## src/rtl/crc_req_sched.sv

```systemverilog
// Shares one byte-wide CRC step core among NREQ requesters: arbitrate, feed one byte per cycle, post-process, respond.
// Define CRC_SCHED_RR_EN for round-robin arbitration; otherwise fixed priority (lowest index wins).
module crc_req_sched #(
  parameter int NREQ = 4,
  parameter int IDW  = $clog2(NREQ)
) (
  input  logic                 clk_i,
  input  logic                 rst_i,
  input  logic [NREQ-1:0]      req_valid_i,
  output logic [NREQ-1:0]      req_ready_o,
  input  logic [NREQ*32-1:0]   req_data_i,
  input  logic [NREQ*2-1:0]    req_size_i,
  input  logic [NREQ*2-1:0]    req_mode_i,
  input  logic [NREQ-1:0]      req_revin_i,
  input  logic [NREQ-1:0]      req_revout_i,
  input  logic [NREQ*32-1:0]   req_init_i,
  input  logic [NREQ*32-1:0]   req_xorv_i,
  output logic [7:0]           eng_byte_o,
  output logic [1:0]           eng_mode_o,
  output logic [31:0]          eng_crc_o,
  input  logic [31:0]          eng_crc_i,
  output logic                 rsp_valid_o,
  input  logic                 rsp_ready_i,
  output logic [IDW-1:0]       rsp_id_o,
  output logic [31:0]          rsp_crc_o,
  output logic                 busy_o
);

  typedef enum logic [1:0] {IDLE, CALC, RESP} state_t;

  state_t           state_q, state_d;
  logic [1:0]       cnt_q;
  logic [IDW-1:0]   grant;
  logic             accept;

  logic [31:0]      data_q, xorv_q, crc_q, res_q;
  logic [1:0]       size_q, mode_q;
  logic             revin_q, revout_q;
  logic [IDW-1:0]   id_q;

  logic [31:0]      sel_data, sel_init, sel_xorv;
  logic [1:0]       sel_size, sel_mode;
  logic             sel_revin, sel_revout;
  logic [7:0]       cur_byte;
  logic [31:0]      next_crc;

  function automatic logic [31:0] crc_mask(input logic [1:0] m);
    case (m)
      2'd0:    crc_mask = 32'h0000_00FF;
      2'd1,
      2'd2:    crc_mask = 32'h0000_FFFF;
      default: crc_mask = 32'hFFFF_FFFF;
    endcase
  endfunction

  function automatic logic [7:0] reflect8(input logic [7:0] b);
    logic [7:0] r;
    for (int i = 0; i < 8; i++) r[i] = b[7-i];
    return r;
  endfunction

  function automatic logic [31:0] reflect_w(input logic [31:0] v, input logic [1:0] m);
    logic [31:0] r;
    r = '0;
    case (m)
      2'd0:    for (int i = 0; i < 8; i++)  r[i] = v[7-i];
      2'd1,
      2'd2:    for (int i = 0; i < 16; i++) r[i] = v[15-i];
      default: for (int i = 0; i < 32; i++) r[i] = v[31-i];
    endcase
    return r;
  endfunction

`ifdef CRC_SCHED_RR_EN
  localparam int KW = IDW + 1;
  logic [IDW-1:0] last_q;
  logic [KW-1:0]  rr_idx;
  logic           rr_found;

  // Search begins one past the previous winner and wraps modulo NREQ.
  always_comb begin
    grant    = '0;
    rr_idx   = '0;
    rr_found = 1'b0;
    for (int i = 0; i < NREQ; i++) begin
      rr_idx = {1'b0, last_q} + KW'(i + 1);
      if (rr_idx >= KW'(NREQ)) rr_idx = rr_idx - KW'(NREQ);
      if (!rr_found && req_valid_i[rr_idx[IDW-1:0]]) begin
        grant    = rr_idx[IDW-1:0];
        rr_found = 1'b1;
      end
    end
  end
`else
  always_comb begin
    grant = '0;
    for (int i = NREQ - 1; i >= 0; i--) begin
      if (req_valid_i[i]) grant = IDW'(i);
    end
  end
`endif

  assign accept = (state_q == IDLE) && (|req_valid_i) && !rst_i;

  always_comb begin
    req_ready_o = '0;
    sel_data    = '0;
    sel_init    = '0;
    sel_xorv    = '0;
    sel_size    = '0;
    sel_mode    = '0;
    sel_revin   = 1'b0;
    sel_revout  = 1'b0;
    for (int i = 0; i < NREQ; i++) begin
      if (grant == IDW'(i)) begin
        req_ready_o[i] = accept;
        sel_data       = req_data_i[32*i +: 32];
        sel_init       = req_init_i[32*i +: 32];
        sel_xorv       = req_xorv_i[32*i +: 32];
        sel_size       = req_size_i[2*i +: 2];
        sel_mode       = req_mode_i[2*i +: 2];
        sel_revin      = req_revin_i[i];
        sel_revout     = req_revout_i[i];
      end
    end
  end

  always_comb begin
    case (cnt_q)
      2'd0:    cur_byte = data_q[7:0];
      2'd1:    cur_byte = data_q[15:8];
      2'd2:    cur_byte = data_q[23:16];
      default: cur_byte = data_q[31:24];
    endcase
  end

  assign next_crc   = eng_crc_i & crc_mask(mode_q);
  assign eng_byte_o = (state_q == CALC) ? (revin_q ? reflect8(cur_byte) : cur_byte) : 8'h00;
  assign eng_mode_o = (state_q == IDLE) ? 2'd0 : mode_q;
  assign eng_crc_o  = (state_q == IDLE) ? 32'h0 : crc_q;

  assign rsp_valid_o = (state_q == RESP);
  assign rsp_id_o    = (state_q == RESP) ? id_q : '0;
  assign rsp_crc_o   = (state_q == RESP) ? res_q : 32'h0;
  assign busy_o      = (state_q != IDLE);

  always_comb begin
    state_d = state_q;
    case (state_q)
      IDLE:    if (accept) state_d = CALC;
      CALC:    if (cnt_q == size_q) state_d = RESP;
      RESP:    if (rsp_ready_i) state_d = IDLE;
      default: state_d = IDLE;
    endcase
  end

  // Control state: reset asynchronously so an in-flight job is dropped.
  always_ff @(posedge clk_i or posedge rst_i) begin
    if (rst_i) begin
      state_q <= IDLE;
      cnt_q   <= '0;
`ifdef CRC_SCHED_RR_EN
      last_q  <= IDW'(NREQ - 1);
`endif
    end else begin
      state_q <= state_d;
      if (accept) begin
        cnt_q <= '0;
`ifdef CRC_SCHED_RR_EN
        last_q <= grant;
`endif
      end else if (state_q == CALC) begin
        cnt_q <= cnt_q + 2'd1;
      end
    end
  end

  // Job datapath: outputs are gated by state, so these need no reset.
  always_ff @(posedge clk_i) begin
    if (accept) begin
      data_q   <= sel_data;
      size_q   <= sel_size;
      mode_q   <= sel_mode;
      revin_q  <= sel_revin;
      revout_q <= sel_revout;
      xorv_q   <= sel_xorv;
      crc_q    <= sel_init & crc_mask(sel_mode);
      id_q     <= grant;
    end else if (state_q == CALC) begin
      crc_q <= next_crc;
      if (cnt_q == size_q)
        res_q <= (revout_q ? reflect_w(next_crc, mode_q) : next_crc) ^ (xorv_q & crc_mask(mode_q));
    end
  end

endmodule
```

## config.mk

```make
export PLATFORM = asap7
export DESIGN_NAME = crc_req_sched
export DESIGN_NICKNAME = d
export VERILOG_FILES = /design/src/rtl/crc_req_sched.sv
export SDC_FILE = /design/constraint.sdc
export NUM_CORES = 1
export LEC_CHECK = 0
export CORE_UTILIZATION = 50
export CORNER = BC
export CTS_BUF_LIST = BUFx2_ASAP7_75t_R BUFx4_ASAP7_75t_R BUFx8_ASAP7_75t_R
export DETAILED_ROUTE_END_ITERATION = 8
export DONT_BUFFER_PORTS = 1
export GPL_TIMING_DRIVEN = 0
export HOLD_SLACK_MARGIN = 6.0
export PLACE_DENSITY_LB_ADDON = 0.12
export RECOVER_POWER = 50
export SLEW_MARGIN = 25
export SYNTH_ARGS = -nofsm -noshare
export SYNTH_HDL_FRONTEND = slang
export SYNTH_SLANG_ARGS = --single-unit
```

## constraint.sdc

```tcl
# times in ps, capacitances in fF
create_clock -name clk_i -period 200 [get_ports clk_i]
set_clock_uncertainty 15 [all_clocks]
set_input_delay 40 -clock clk_i [delete_from_list [all_inputs] [get_ports clk_i]]
set_output_delay 40 -clock clk_i [all_outputs]
set_load 1 [all_outputs]
```

### Word-level counts from Yosys, hierarchy flattened

Index checks and enable logic that the tools add are counted.

* add/sub/neg operators: 1
* $mul: 0
* div/mod/pow operators: 0
* magnitude comparators: 0
* equal/unequal tests: 15
* shift operators: 0
* mux-type cells: 70
* bitwise gates (word level): 5
* reduce and logical (&&, ||, !) cells: 16

Operators by type and width (count)
* $mux W32: 21
* $pmux W32 S2: 2
* $and A32 B32 Y32: 3
* $mux W16: 4
* $mux W8: 8
* $mux W2: 19
* $pmux W8 S2: 2
* $xor A32 B32 Y32: 1
* $pmux W8 S3: 1
* $eq A2 B2 Y1 const B: 6
* $mux W1: 12
* $eq A2 B1 Y1 const B: 5
* $logic_not A2 Y1: 5
* $pmux W2 S3: 1
* $reduce_and A3 Y1: 2
* $ne A2 B1 Y1 const B: 2
* $reduce_bool A2 Y1: 2
* $reduce_or A2 Y1: 2
* $reduce_or A4 Y1: 1
* $reduce_or A3 Y1: 1
* $add A2 B1 Y2 const B: 1
* $eq A2 B2 Y1: 1
* $logic_and A1 B1 Y1: 2
* $ne A2 B2 Y1 const B: 1
* other kinds (2): 2

* flip-flop bits (word level): 140
* latch bits: 0
* memory bits (writable): 0
* ROM bits: 0
* input bits: 447
* output and inout port bits: 82
* word-level logic and storage cells: 118
* memories kept: 0

### Logic depth before layout (Yosys ltp)

Gate-level depths: netlist of run 1.

* word-level depth: 15
* depth in mapped cells: 9
* mapped depth without buffers: 5

### Worst setup path after synthesis of run 1

OpenSTA, ideal clock, no wires.

* path kind: flip-flop to output port
* from: register cnt_q[1]
* to: output eng_byte_o[6]
* data arrival time: 162.4 ps
* required time: 145.0 ps
* path slack: -17.4 ps
* stages on the path, launching flop included: 7
* path buffers: 2
* cell sequence: DFFASRHQNx1 > BUFx2 > BUFx2 > NAND2x1 > OA211x2 > OR3x1 > OA211x2

* cells in the longest elaborated chain, start to end: 4
* elaborated cells between the ends (all ways): 6
* classes of those cells: 2 x eq/ne; 3 x mux; 1 x reduce/logical

RTL lines
* from (decl): RTL line 32 `logic [1:0] cnt_q;`
* from (signal assigned): RTL line 173 `cnt_q <= cnt_q + 2'd1;`
* $eq A2 B2 Y1 (tied with other cells): RTL line 129 `case (cnt_q)`
* $pmux W8 S3 (*): RTL line 129
* $mux W8 (*) (2 in series): RTL line 138 `assign eng_byte_o = (state_q == CALC) ? (revin_q ? reflect8(cur_byte) : cur_byte) : 8'h00;`
* to (decl): RTL line 18 `output logic [7:0] eng_byte_o,`

Mark *: on every way between the ends. The rest lies on a longest branch, timed or not.

### Worst setup path after layout of run 1

* from: register cnt_q[1]
* to: output eng_byte_o[4]

The elaborated chain is that of the path after synthesis.

==> results.json, run 1 <==
{
  "cts.sinks": 140,
  "final_cell_mix": "473 x BUFx2, 187 x AO21x1, 136 x DFFHQNx1, 96 x OA21x2, 85 x NAND2x1",
  "die-area_um2": 364,
  "drv_slew": 0,
  "crit_type": "flop to primary output",
  "netlist-cell-type-count": 36,
  "wl_um": 5530,
  "grtUsageTotal_pct": 16.8,
  "async_reset_ff_share_pct": 2.86,
  "worstHoldPathType": "primary input to flop",
  "cts.clk_slew.worst_paths_ps": 17,
  "powerDensity_nw_per_um2": 44500,
  "critPathMaxFanout": 6,
  "die_w_um": 19.1,
  "gp_congestion": 0.633,
  "setup-tns-final_ps": -7103,
  "via_per_inst": 8.21,
  "vias": 15078,
  "worst_slew_pin_slew_ps": 50.2,
  "cp.required_ps": 145,
  "initialDrtViolationCount": 364,
  "p_leak_nw": 140,
  "dp_hpwl_um": 3920,
  "fmax_mhz": 3660,
  "critPathCaptureType": "primary output",
  "fin_cells": 1836,
  "pin_count": 529,
  "synth_area_per_cell_um2": 0.123,
  "clock_latency_ps": 60,
  "ant_nets": 0,
  "port-buffer-count": 0,
  "power.total_w": 0.00929,
  "cts_tree": "done",
  "failed_checks": "negative setup slack",
  "post-route-cell-area_um2": 209,
  "rsz0062_at_grt": "true",
  "post_drt_wl_per_cell_um": 3.01,
  "drc": 0,
  "layout_commonest_cell": "BUFx2",
  "dp_cells": 1319,
  "start_util_pct": 50.3,
  "dieHeight_um": 19.1,
  "ys_seq_elements": 140,
  "slew_headroom_pct": 84.3,
  "cts_made_buffers": 17,
  "worstPathArrival_ps": 218,
  "place_area_um2": 151,
  "clk_root_buffer_cell": "BUFx4",
  "wl_m2_um": 1670,
  "cap_violations": 0,
  "ys.flop_type": "DFFHQNx1",
  "htreeDepth": 4,
  "clockBufferDepth": 2,
  "grt_max_degree": 17,
  "antenna_cells": 0,
  "hold_viol": 0,
  "overflow": 0,
  "route.m4.wl_um": 893,
  "grt_pass1_wl_um": 7510,
  "yosys_warnings": 1,
  "setup_slack_ps": -73.4,
  "coreArea_um2": 290,
  "nNetsFinal": 2144,
  "period_share_pct": 137,
  "syn2layout_area_growth_pct": 43.0,
  "period_needed_ps": 273,
  "ir_worst_vdd_mv": 14.0,
  "grt_pass1_vias": 13239,
  "drtPass1Iterations": 4,
  "finalSetupViolations": 221,
  "wl_m3_um": 2560,
  "rows": 63,
  "drive_gt1_share_pct": 61.7,
  "seq_area_frac_synth_pct": 28.2,
  "status": "complete, but fails checks",
  "startpoint_type": "flop",
  "netlist_area_um2": 146,
  "synthCells": 1190
}
repair_timing:
item,4_1_cts,5_1_grt
setup buffers,27,15
endpoints found under the setup margin,214,221
pin swaps,24,65
endpoints found under the hold margin,124,79
cloned,26,6
hold buffers,281,139
gates resized for setup,238,103
registers in the layout, summed over array words and instances (netlist names):
| name | count |
|---|---|
| crc_q | 32 |
| data_q | 32 |
| res_q | 32 |
| xorv_q | 32 |
| cnt_q | 2 |
| id_q | 2 |
| mode_q | 2 |
| size_q | 2 |
| state_q | 2 |
| revin_q | 1 |
| revout_q | 1 |
area by class of cell:
type                       count  area [um2]
clock buffer                  18        2.97
inverter                      77        3.53
sequential                   140        41.2
fill                        1384        81.4
tap                          126        3.67
multi-input combinational    855        99.1
timing repair buffer         486        40.8
clock inverter                14        2.97
buffer                       116        14.5
tie                            4       0.175
layer usage:
layer | vias up | track usage [%] | share of wire [%]
M6 | 0 | 0 | 0.11
M5 | 4 | 7.17 | 7.3
M3 | 1586 | 32.7 | 46
M2 | 7679 | 34.5 | 30
M1 | 5381 | - | -
M7 | - | 0 | 0
M4 | 428 | 8.22 | 16
cells by family (layout without fill, tap and decap cells):
group	count (synthesis)	after routing	share of synthesized area, %
AOI/OAI and AO/OA	527	527	41.5
and+or+nand+nor	291	293	17.7
buffers and inverters	196	711	8.73
DFF	140	140	28.2
xor gates and xnor gates	35	35	3.84
other	1	4	0.0299
synthesized netlist by cell type (all sizes together), types with 15 or more instances:
library cell / n / area share, %
AO221: 18 / 1.8
AO22: 32 / 2.9
OA21: 96 / 6.7
OR3: 34 / 2.0
XNOR2: 18 / 2.0
DFFHQN: 136 / 27
AO222: 79 / 9.5
AO21: 197 / 12
OAI21: 18 / 1.4
NOR2: 78 / 4.7
NAND2: 118 / 7.1
XOR2: 17 / 1.9
AND2: 35 / 2.2
AO32: 15 / 1.2
BUF: 119 / 6.4
INV: 77 / 2.3
OA211: 53 / 4.2
per-stage QoR:
| stage | setup WS (ps) | hold WS, ps | util, % |
|---|---|---|---|
| floorplan | -4.21 | 20.2 | - |
| global placement | -27.8 | 21.0 | 52.0 |
| detailed placement | -28.7 | 21.3 | 52.0 |
| CTS | -73.5 | -16.6 | 66.4 |
| global route | -79.0 | 5.89 | 72.0 |
| finish | -73.4 | 6.89 | 72.0 |
worst max-delay path, stage by stage, from the launching register on:
cell and delay, ps:
DFFASRHQNx1 43, BUFx6f 17, BUFx6f 14, NAND2x1 7, OA211x2 28, OR3x1 21
OA211x2 27
power breakdown:
part,internal [W],leakage [nW],switching (W),total [W]
logic,0.00334,115,0.00242,0.00576
registers,0.00208,20.8,0.000492,0.00257
clock network,0.000442,3.81,0.000516,0.000959
worst paths after layout:
path                       slack [ps]            end  cells after the start           start
min in group asynchronous          10     state_q[1]                      5           rst_i
min reg2reg                        24      res_q[16]                      1       res_q[16]
max reg2reg                       -33      data_q[9]                     10      state_q[1]
min                                 7      crc_q[26]                      4  req_init_i[90]
max                               -73  eng_byte_o[4]                      6        cnt_q[1]
max in group asynchronous         140       cnt_q[0]                      5           rst_i
Power figures use the tool's default switching activity.
==> inputs of run 2 (changes only) <==
Settings changed: BUFFER_PORTS_ARGS from default to -buffer_cell BUFx2_ASAP7_75t_R, CORE_UTILIZATION 50 to 45, CTS_CLUSTER_SIZE from default to 24, DONT_BUFFER_PORTS 1 to default.
==> run 2 against run 1 <==
  * The flow still finishes with violations (negative setup slack)
  * Critical path depth is the same
  * Die area increased by 9.9%
  * Clock-buffer cell count unchanged
  * Sequential power about the same
  * Non-clock buffer count grew 351
  * Setup slack got worse by 14 ps
  * Largest cell class unchanged
==> results.json, run 2 (synthesized netlist as in run 1, its figures left out) <==
{
  "status": "complete, but fails checks",
  "failed_checks": "negative setup slack",
  "path_cells": "BUFx6f -> BUFx2 -> OA211x2 -> AO21x1 -> OA211x2 -> BUFx3",
  "cts.clk_slew.worst_paths_ps": 20,
  "worstHoldPathType": "primary input to flop",
  "worst_slew_pin_slew_ps": 49.3,
  "worstPathArrival_ps": 233,
  "path_buf_inv": 3,
  "initialDrtViolationCount": 431,
  "crit_type": "flop to primary output",
  "switching_share_pct": 36.0,
  "clkPwrFrac_pct": 9.8,
  "ir_worst_vdd_mv": 12.5,
  "rr_endpoint": "crc_q[26]",
  "cts_tree": "done",
  "syn2layout_area_growth_pct": 57.4,
  "antenna_cells": 0,
  "overflow": 0,
  "vias": 16130,
  "start_util_pct": 45.6,
  "min_path_cells": 4,
  "dp_cells": 1852,
  "port-buffer-count": 527,
  "critPathCaptureType": "primary output",
  "die-area_um2": 401,
  "final_cell_mix": "756 x BUFx2, 187 x AO21x1, 136 x DFFHQNx1, 112 x BUFx3, 96 x OA21x2",
  "critPathSlowestCell": "DFFASRHQNx1",
  "switchingPower_w": 0.00337,
  "ant_nets": 0,
  "hold_viol": 0,
  "p_int_w": 0.00599,
  "slew_headroom_pct": 84.6,
  "period_needed_ps": 288,
  "wl_m2_um": 1800,
  "holdPathEnd": "data_q[23]",
  "hold_start": "req_data_i[87]",
  "period_share_pct": 144,
  "rows": 66,
  "fin_cells": 2192,
  "pin_count": 529,
  "grtUsageTotal_pct": 16.2,
  "htreeDepth": 4,
  "powerDensity_nw_per_um2": 40700,
  "critPathMaxFanout": 10,
  "setup_slack_ps": -87.7,
  "drv_slew": 0,
  "layout_commonest_cell": "BUFx2",
  "clk_root_buffer_cell": "BUFx4",
  "grt_pass1_vias": 15443,
  "power_frac_seq_pct": 27.1,
  "reg2reg_setup_slack_ps": -35,
  "die_w_um": 20.0,
  "cts.sinks": 140,
  "cts_made_buffers": 17,
  "wl_um": 5650,
  "setup-tns-final_ps": -9046,
  "drtPass1Iterations": 4,
  "p_leak_nw": 152,
  "coreArea_um2": 320,
  "grt_pass1_wl_um": 8160,
  "cap_violations": 0,
  "startpoint_type": "flop",
  "grt_max_degree": 17,
  "clockBufferDepth": 2,
  "finalSetupViolations": 221,
  "dp_hpwl_um": 4310,
  "cp.required_ps": 145,
  "fmax_mhz": 3480,
  "route.m4.wl_um": 770,
  "slowest_delay_ps": 43,
  "wl_m3_um": 2660,
  "dieHeight_um": 20.0,
  "dp_slack_ps": -43.0,
  "cp_num_cells": 6,
  "drc": 0,
  "nNetsFinal": 2494,
  "reg2reg_depth": 9,
  "drive_gt1_share_pct": 67.0,
  "gp_congestion": 0.646,
  "rsz0062_at_grt": "true",
  "cp_common_cell": "OA211x2",
  "crit_family": "compound AO/OA/AOI/OAI gates",
  "clock_latency_ps": 61,
  "post_drt_wl_per_cell_um": 2.58,
  "via_per_inst": 7.36,
  "combPwrFrac_pct": 63.1,
  "timing.rr.start": "state_q[1]"
}
-- run 2: metrics by stage --
stage	hold WS, ps	total power, W	util (%)	cell area (um2)
finish	6.97	0.00936	71.7	230
global route	6.02	0.00960	71.7	230
CTS	6.02	0.00895	69.1	221
detailed placement	21.2	0.00730	59.2	190
global placement	20.9	0.00727	59.2	190
floorplan	20.2	0.00636	-	147
-- run 2: cell type report --
class	instances	area [um2]
Inverter	77	3.53
Clock buffer	18	2.97
Buffer	117	14.2
Tap cell	132	3.85
Timing Repair Buffer	836	65.7
Fill cell	1718	90.6
Tie cell	4	0.175
Clock inverter	14	1.98
Multi-Input combinational cell	854	96.3
Sequential cell	140	41.2
-- run 2: metal layers --
metal	GRT usage [%]	vias up	part of all wire, %
M7	0	-	0
M6	0	0	0
M5	7.20	2	7.3
M4	6.12	368	14
M3	32.3	1404	47
M2	33.7	8276	32
M1	-	6080	-
-- run 2: how the worst max path moves through the flow --
stage	startpoint	to	slack, ps
after global routing	cnt_q[1]	eng_byte_o[2]	-94
after detailed placement	req_valid_i[0]	xorv_q[23]	-43
after CTS	cnt_q[1]	eng_byte_o[2]	-86
final	cnt_q[1]	eng_byte_o[1]	-88
after floorplan	cnt_q[1]	eng_byte_o[6]	-4
after global placement	req_valid_i[2]	xorv_q[18]	-43
-- run 2: worst min-delay path: stages --
cell	delay, ps
BUFx2	11
AO222x2	19
AO21x1	13
OA21x2	16
-- run 2: repair_timing --
action,in CTS,in global routing
gates cloned,18,8
setup buffers,18,14
pin swaps,9,33
endpoints found under the setup margin,214,221
gates resized for setup,197,149
hold buffers,234,24
endpoints found under the hold margin,104,24
-- run 2: power by group through the flow --
stage | Combinational, W | Clock [W] | Sequential (W)
floorplan | 0.00390 | 0 | 0.00246
global placement | 0.00478 | 0 | 0.00249
detailed placement | 0.00481 | 0 | 0.00250
CTS | 0.00554 | 0.000916 | 0.00249
global route | 0.00608 | 0.000951 | 0.00256
finish | 0.00590 | 0.000919 | 0.00254
==> inputs of run 3 (changes only) <==
Settings changed: CORE_MARGIN from default to 2, SKIP_LAST_GASP from default to 1.
==> run 3 against run 2 <==
  * The run still ends with negative setup slack unresolved
  * Final area increased by 3.7%
  * Total power increased by 5.9%
  * Combinational power increased by 8.8%
  * Sequential power about the same
  * Sequential share of layout area decreased by 0.65 points
  * Via count increased by 2.9%
  * First-iteration DRC count increased by 4.2%
  * Global-route usage decreased by 1.5 points
  * Fmax increased by 0.18%
  * Die area increased by 21%
  * Critical path type unchanged
==> results.json, run 3 (synthesized netlist as in run 1, its figures left out) <==
{
  "cp.required_ps": 145,
  "worstPathArrival_ps": 232,
  "ant_nets": 0,
  "slew_headroom_pct": 82.2,
  "port-buffer-count": 527,
  "syn2layout_area_growth_pct": 63.3,
  "ir_worst_vdd_mv": 14.3,
  "clk_root_buffer_cell": "BUFx4",
  "die_w_um": 22.0,
  "nNetsFinal": 2520,
  "cts_made_buffers": 17,
  "drtPass1Iterations": 5,
  "cap_violations": 0,
  "worst_slew_pin_slew_ps": 56.9,
  "rsz0062_at_grt": "true",
  "drive_gt1_share_pct": 68.3,
  "fmax_mhz": 3480,
  "rows": 66,
  "final_cell_mix": "776 x BUFx2, 187 x AO21x1, 136 x DFFHQNx1, 96 x OA21x2, 86 x BUFx6f",
  "rr_endpoint": "crc_q[5]",
  "pin_count": 529,
  "overflow": 0,
  "cts.sinks": 140,
  "clock_latency_ps": 60,
  "crit_type": "flop to primary output",
  "hold_start": "req_data_i[17]",
  "n_fill_cell": 1579,
  "antenna_cells": 0,
  "failed_checks": "negative setup slack",
  "finalSetupViolations": 221,
  "worstHoldPathType": "primary input to flop",
  "initialDrtViolationCount": 449,
  "grtUsageTotal_pct": 14.7,
  "grt_max_degree": 17,
  "drc": 0,
  "grt_pass1_wl_um": 8850,
  "fin_util_pct": 74.6,
  "grt_pass1_vias": 15209,
  "period_share_pct": 144,
  "setup_slack_ps": -87.2,
  "status": "complete, but fails checks",
  "clockBufferDepth": 2,
  "layout_commonest_cell": "BUFx2",
  "gp_congestion": 0.640,
  "setup-tns-final_ps": -7966,
  "critPathMaxFanout": 10,
  "startpoint_type": "flop",
  "start_util_pct": 45.7,
  "dp_hpwl_um": 4890,
  "via_per_inst": 7.48,
  "period_needed_ps": 287,
  "vias": 16592,
  "coreArea_um2": 319,
  "reg2reg_setup_slack_ps": -31,
  "timing.rr.start": "state_q[1]",
  "hold_viol": 0,
  "p_leak_nw": 162,
  "drv_slew": 0,
  "dieHeight_um": 22.0,
  "holdPathEnd": "data_q[17]",
  "die-area_um2": 485,
  "cts_tree": "done",
  "reg2reg_depth": 10,
  "htreeDepth": 4,
  "cts.clk_slew.worst_paths_ps": 16,
  "min_path_cells": 4,
  "powerDensity_nw_per_um2": 41600,
  "post_drt_wl_per_cell_um": 2.88,
  "critPathCaptureType": "primary output",
  "wl_um": 6390
}
[run 3: cell types whose count changed in the layout (fill, tap and decap cells not counted), sizes merged]
cell	previous run	this run
BUF	971	998
NAND2	119	118
[run 3: timing repair]
action	4_1_cts	5_1_grt
setup endpoints to repair	208	221
hold endpoints to repair	106	32
resized for setup	282	157
gates cloned	21	8
pin swaps	46	42
setup buffers	39	12
hold buffers	224	39
[run 3: worst max path at each step]
| stage | from | depth (start not counted) | slack [ps] | endpoint |
|---|---|---|---|---|
| 6_report | state_q[0] | 6 | -87 | eng_byte_o[7] |
| 5_1_grt | cnt_q[1] | 7 | -92 | eng_byte_o[1] |
| 4_1_cts | cnt_q[1] | 6 | -85 | eng_byte_o[0] |
| 3_5_place_dp | req_valid_i[0] | 8 | -47 | xorv_q[25] |
| 3_3_place_gp | req_valid_i[0] | 8 | -45 | xorv_q[27] |
| 2_1_floorplan | cnt_q[1] | 6 | -4 | eng_byte_o[6] |
[run 3: layout make-up]
type	instances	area (um2)	share of cell area (%)
clock inverters	14	2.00	0.838
flip-flops and latches	140	41.2	17.3
repair buffers	864	71.5	30.0
tie cells	4	0.175	0.0734
inverters	77	3.51	1.47
multi-input cells	853	98.5	41.3
well taps	132	3.85	1.61
plain buffers	116	14.8	6.19
clock buffers	18	2.97	1.25
[run 3: worst max-delay path, stage by stage (launching register included)]
cell and delay [ps]:
DFFASRHQNx1 48, INVx2 13, AND2x4 21, BUFx4f 21
BUFx4f 20, OA211x2 29, BUFx2 16
[run 3: per-stage QoR]
step                      std cells  instance area, um2  setup WS, ps  total power (W)  hold WS (ps)
final                          2218                 238         -87.2          0.00991          7.36
after global routing           2218                 238         -92.3           0.0102          6.09
after CTS                      2166                 228         -84.8          0.00934          6.00
after detailed placement       1852                 190         -46.6          0.00732          21.2
after global placement         1852                 190         -44.6          0.00729          21.0
after floorplan                1193                 147         -4.21          0.00636          20.2
[run 3: power by group]
group / internal [W] / leakage [nW] / switching, W
registers: 0.00208 / 20.8 / 0.000488
logic: 0.00384 / 138 / 0.00258
clock network: 0.000432 / 3.63 / 0.000495
[run 3: routing by layer]
layer  global-route usage [%]  vias up  routed length (um)
M7                          0        -                   0
M1                          -     6131                   -
M5                       7.61        6                 582
M2                       28.4     8519                1930
M4                       7.65      402                 968
M3                       28.7     1534                2910
M6                          0        0                   1
